### src/rtl/camera_pattern_gen.sv
// Parallel camera sensor emulator: pixel_clk, lv/fv timing and Bayer BGGR test patterns
// (solid, colour bars, ramp, checkerboard), with outputs changing on falling pixel_clk edges.
module camera_pattern_gen #(
  parameter int unsigned HSIZE    = 'd1288,
  parameter int unsigned VSIZE    = 'd968,
  parameter int unsigned HBLANK   = 'd64,
  parameter int unsigned FV_LEAD  = 'd8,
  parameter int unsigned FV_TRAIL = 'd8,
  parameter int unsigned VBLANK   = 'd256,
  parameter int unsigned CLK_DIV  = 'd2
) (
  input  logic        clk,
  input  logic        reset_n,
  input  logic        enable,
  input  logic [1:0]  pattern_sel,
  input  logic [29:0] solid_rgb,
  output logic        pixel_clk,
  output logic [9:0]  pixel_data,
  output logic        lv,
  output logic        fv,
  output logic        frame_done
);

  localparam int unsigned M1   = (HSIZE > HBLANK) ? HSIZE : HBLANK;
  localparam int unsigned M2   = (FV_LEAD > FV_TRAIL) ? FV_LEAD : FV_TRAIL;
  localparam int unsigned M3   = (M1 > M2) ? M1 : M2;
  localparam int unsigned MAXD = (M3 > VBLANK) ? M3 : VBLANK;
  localparam int unsigned CW   = $clog2(MAXD + 1);
  localparam int unsigned YW   = $clog2(VSIZE + 1);
  localparam int unsigned DW   = $clog2(CLK_DIV);
  localparam int unsigned BAR_W = HSIZE / 8;
  localparam int unsigned BW   = $clog2(BAR_W + 1);

  typedef enum logic [2:0] {IDLE, LEAD, ACTIVE, HBL, TRAIL, VBL} state_t;

  state_t          state, state_nxt;
  logic [DW-1:0]   div_cnt;
  logic            tick;
  logic [CW-1:0]   cnt;
  logic [YW-1:0]   y;
  logic [15:0]     frame_cnt;
  logic [BW-1:0]   bar_cnt;
  logic [2:0]      bar_idx;
  logic [1:0]      pat_q;
  logic [29:0]     rgb_q;
  logic            fv_d, lv_d;
  logic [9:0]      pix, pix_d;
  logic [9:0]      comp_r, comp_g, comp_b;
  logic            sel_b, sel_r, y3;

  // tick marks the clk cycle in which pixel_clk falls; all pixel-rate state advances there
  assign tick = pixel_clk && (div_cnt == DW'(CLK_DIV - 1));

  always_ff @(posedge clk or negedge reset_n) begin
    if (!reset_n) begin
      div_cnt   <= '0;
      pixel_clk <= 1'b0;
    end else if (div_cnt == DW'(CLK_DIV - 1)) begin
      div_cnt   <= '0;
      pixel_clk <= ~pixel_clk;
    end else begin
      div_cnt <= div_cnt + 1'b1;
    end
  end

  always_ff @(posedge clk or negedge reset_n) begin
    if (!reset_n) state <= IDLE;
    else if (tick) state <= state_nxt;
  end

  always_comb begin
    state_nxt = state;
    fv_d      = 1'b0;
    lv_d      = 1'b0;
    pix_d     = '0;
    unique case (state)
      IDLE:   if (enable) state_nxt = LEAD;
      LEAD: begin
        fv_d = 1'b1;
        if (cnt == CW'(FV_LEAD - 1)) state_nxt = ACTIVE;
      end
      ACTIVE: begin
        fv_d  = 1'b1;
        lv_d  = 1'b1;
        pix_d = pix;
        if (cnt == CW'(HSIZE - 1)) state_nxt = (y == YW'(VSIZE - 1)) ? TRAIL : HBL;
      end
      HBL: begin
        fv_d = 1'b1;
        if (cnt == CW'(HBLANK - 1)) state_nxt = ACTIVE;
      end
      TRAIL: begin
        fv_d = 1'b1;
        if (cnt == CW'(FV_TRAIL - 1)) state_nxt = VBL;
      end
      VBL:    if (cnt == CW'(VBLANK - 1)) state_nxt = enable ? LEAD : IDLE;
      default: state_nxt = IDLE;
    endcase
  end

  // Bayer BGGR: B at even/even, R at odd/odd, G elsewhere
  always_comb begin
    sel_b  = ~y[0] & ~cnt[0];
    sel_r  = y[0] & cnt[0];
    y3     = |(y & YW'(8));
    comp_r = rgb_q[29:20];
    comp_g = rgb_q[19:10];
    comp_b = rgb_q[9:0];
    pix    = '0;
    if (pat_q == 2'd1) begin
      comp_r = {10{~bar_idx[1]}};
      comp_g = {10{~bar_idx[2]}};
      comp_b = {10{~bar_idx[0]}};
    end
    unique case (pat_q)
      2'd2:    pix = 10'(cnt) + 10'(y) + frame_cnt[9:0];
      2'd3:    pix = {10{cnt[3] ^ y3}};
      default: pix = sel_b ? comp_b : (sel_r ? comp_r : comp_g);
    endcase
  end

  always_ff @(posedge clk or negedge reset_n) begin
    if (!reset_n) begin
      fv         <= 1'b0;
      lv         <= 1'b0;
      pixel_data <= '0;
      frame_done <= 1'b0;
      cnt        <= '0;
      y          <= '0;
      frame_cnt  <= '0;
      bar_cnt    <= '0;
      bar_idx    <= '0;
      pat_q      <= '0;
      rgb_q      <= '0;
    end else begin
      frame_done <= tick && fv && !fv_d;
      if (tick) begin
        fv         <= fv_d;
        lv         <= lv_d;
        pixel_data <= pix_d;
        cnt        <= (state_nxt != state) ? '0 : cnt + 1'b1;
        if (state_nxt == LEAD && state != LEAD) begin
          y     <= '0;
          pat_q <= pattern_sel;
          rgb_q <= solid_rgb;
        end
        if (state == ACTIVE && state_nxt == HBL) y <= y + 1'b1;
        if (state == TRAIL && state_nxt == VBL) frame_cnt <= frame_cnt + 1'b1;
        // bar counter replaces x/(HSIZE/8); index holds at 7 for any remainder pixels
        if (state_nxt == ACTIVE && state != ACTIVE) begin
          bar_cnt <= '0;
          bar_idx <= '0;
        end else if (state == ACTIVE) begin
          if (bar_cnt == BW'(BAR_W - 1)) begin
            bar_cnt <= '0;
            if (bar_idx != 3'd7) bar_idx <= bar_idx + 1'b1;
          end else begin
            bar_cnt <= bar_cnt + 1'b1;
          end
        end
      end
    end
  end

endmodule

### config.mk
export PLATFORM = asap7
export DESIGN_NAME = camera_pattern_gen
export DESIGN_NICKNAME = d
export VERILOG_FILES = /design/src/rtl/camera_pattern_gen.sv
export SDC_FILE = /design/constraint.sdc
export NUM_CORES = 1
export LEC_CHECK = 0
export BUFFER_PORTS_ARGS = -buffer_cell BUFx2_ASAP7_75t_R
export CAP_MARGIN = 20
export CORE_MARGIN = 1
export CORE_UTILIZATION = 45
export CORNER = BC
export CTS_CLUSTER_DIAMETER = 25
export CTS_CLUSTER_SIZE = 40
export DETAILED_ROUTE_END_ITERATION = 12
export HOLD_SLACK_MARGIN = 6.0
export PLACE_DENSITY = 0.67
export SLEW_MARGIN = 20
export SYNTH_ARGS = -nofsm -noshare
export SYNTH_HDL_FRONTEND = slang
export SYNTH_SLANG_ARGS = --single-unit
export TNS_END_PERCENT = 30
### constraint.sdc
# times in ps, capacitances in fF
create_clock -name clk -period 350 [get_ports clk]
set_input_delay 35 -clock clk [delete_from_list [all_inputs] [get_ports clk]]
set_output_delay 35 -clock clk [all_outputs]
set_load 2 [all_outputs]
==> metrics.txt <==
status complete, no violations; Hold Crit Endpoint rgb_q[15]; first-pass GRT wire length 2.79 mm; crit-path leading delay family adder cells; Min Hold Slack 8.64 ps; Pwr Density 14400 nW/um^2; CTS clk-pin slew, worst paths 25 ps; #FFs+latches synth 92; layout cell share with drive strength beyond 1 27.6%; leading cell type in the layout, fill and taps excluded INVx1; Yosys Warn Count 1; Synth Instances 633; Hold WC Path Type in2reg; Die W 15.8 um; DRC errors left 0; Setup crit start kind flop; number of gates resized after CTS 0; slowest stage cell, crit path DFFASRHQNx1; Fill cells 958; Max-cap violations 0; wire length on M2 667 um; Stages on worst setup path 11; crit path max fanout 5; largest net degree at the start of global routing 93; R2R Setup Slk 22 ps; Avg Cell Area, Syn 0.136 sq um; Tmin final 328 ps; Yosys cell types 37; Syn Std Cell Area 86.1 sq um; RSZ-0062 raised after global routing false; Worst VDD drop 4320 uV; DR top layer M5; Worst-Margin Slew 303 ps; Tot Pwr 1.40 mW; Num CTS Buffers 9; worst endpoint required time 387 ps; dpl cell area 95.1 sq um; Starting Density 46.3%; final antenna-violating net count 0; Iter 0 DRT Violations 215; final setup vio count 0; final worst path period share 93.6%; reg2reg path depth 11; end of the worst register-to-register path pixel_data[8]; post-route cell area 97.4 sq um; synthesis-to-layout area growth 13.1%; Yosys top cell area share 40.5%; drt wl/cell 2.00 um; Clk Latency, worst-skew pair 51 ps; Post-synth top flop DFFASRHQNx1; Die Height 15.8 um; M3 WL 880 um; RR Startpoint frame_cnt[1]; skew final 4.54 ps; Hold Fails Final Rpt 0; largest cells by area after synthesis DFFASRHQNx1, OA21x2, OR3x1; Placed Cells 852; register area 34.9 sq um; most frequent cells in the layout INVx1, DFFASRHQNx1, TIEHIx1; most used cell, CP FAx1; Total Wirelength 1.74 mm; crit-path max cell delay 59 ps; Min-Delay Path Depth 3; setup tns final 0 ps; Final #Nets 812; DIE AREA 251 sq um; type of the worst setup path reg2reg; placement row count 50; Port Buffer Count 48; Antenna Cells 0; Worst Min Path Start solid_rgb[15]; fin. max-slew vios 0; Sink Count 92; Crit path arrival time 365 ps; All-Layer GR Usage 8.66%; DPL Wire Length 1.28 mm; Via Count 6203; Post-Layout Cell Count 871; Core ar. 186 sq um; # H-tree levels 3; Bufs and invs on worst path 1; FFs w/ async S/R, synth 100%; buffer depth of the longest clock path 2; drt pass-1 iters 4; TritonCTS clock tree done; CTS root buf BUFx4; gr ovfl total 0; vias in the first global route 5721; vias per inst 7.12; dominant cell type by area after synthesis DFFASRHQNx1; RePlAce Congestion 0.590; Seq/Total Area, Yosys 40.5%; CP Capture Type flop; critical path cell sequence FAx1 > NAND2x1 > FAx1 > INVx1 > FAx1 > MAJx2 > AO221x1 > NAND2x1 > XNOR2x2 > AO221x1 > AO22x1; IO Pins 49; static leakage 50.6 nW; area of the multi-input gates 44.3 sq um; M4 wire len 150 um; Worst slew margin 5.43%; FMAX 3.05 GHz
[how the worst max path moves through the flow]
stage	to	start	slack, ps
final	pixel_data[8]	frame_cnt[1]	22
after global routing	pixel_data[8]	frame_cnt[1]	8
after CTS	pixel_data[8]	frame_cnt[1]	22
after detailed placement	pixel_data[8]	frame_cnt[1]	28
after global placement	pixel_data[8]	y[1]	31
after floorplan	pixel_data[8]	cnt[1]	33
[routing by layer]
metal | vias to the layer above | GRT usage [%]
M1 | 2309 | -
M2 | 3479 | 20.5
M3 | 379 | 17.4
M4 | 36 | 1.94
M5 | 0 | 2.40
M6 | 0 | 0
M7 | - | 0
[timing repair]
item | in CTS | in global routing
setup buffers | 0 | 0
hold endpoints to repair | 0 | 15
hold buffers | 0 | 3
[worst min-delay path, delay by kind of cell]
family,cells,cell delay [ps]
simple gates,1,17
compound gates,1,12
buf+inv,1,10
[cells in the mapped netlist (6+ instances only)]
cell type	number
AND2x2	14
AND3x1	25
AO21x1	53
AO221x1	9
AOI21x1	6
AOI22x1	8
BUFx2	24
BUFx3	7
DFFASRHQNx1	92
FAx1	11
INVx1	98
NAND2x1	30
NOR2x1	17
OA211x2	15
OA21x2	54
OAI21x1	20
OR2x2	10
OR3x1	61
OR4x1	13
XNOR2x2	22
XOR2x2	6
[cells by family after synthesis]
logic type | Yosys count | share of synthesized area (%)
and+or+nand+nor | 183 | 19.4
buffers and inverters | 131 | 8.02
xor gates and xnor gates | 28 | 5.21
other | 1 | 0.0508
DFF | 92 | 40.5
adders and majority gates | 16 | 3.37
AOI/OAI and AO/OA | 182 | 23.5
[where the power goes]
| part | internal, mW | switching (mW) |
|---|---|---|
| combinational | 0.309 | 0.339 |
| clock | 0.0813 | 0.156 |
| sequential | 0.439 | 0.0778 |
[flip-flops by register name, summed over array words and instances, names as in the netlist]
register and count:
rgb_q 30, cnt 11, frame_cnt 10, pixel_data 10, y 10, bar_cnt 8, bar_idx 3, state 3
pat_q 2, div_cnt 1, frame_done 1, fv 1, lv 1, pixel_clk 1
[layout make-up]
class	instances	area share, %
clock buffers	10	1.02
clock inverters	6	1.06
inverters	98	4.40
multi-input cells	409	45.5
flip-flops and latches	92	35.8
well taps	100	2.99
tie cells	92	4.13
repair buffers	64	5.10
[through the flow]
step	utilization, %	worst slack (ps)
2_1_floorplan	-	33.4
3_3_place_gp	51.2	31.1
3_5_place_dp	51.2	27.7
4_1_cts	52.3	22.4
5_1_grt	52.4	7.80
6_report	52.4	22.3
No activity file was read; power rests on OpenSTA's default activity.
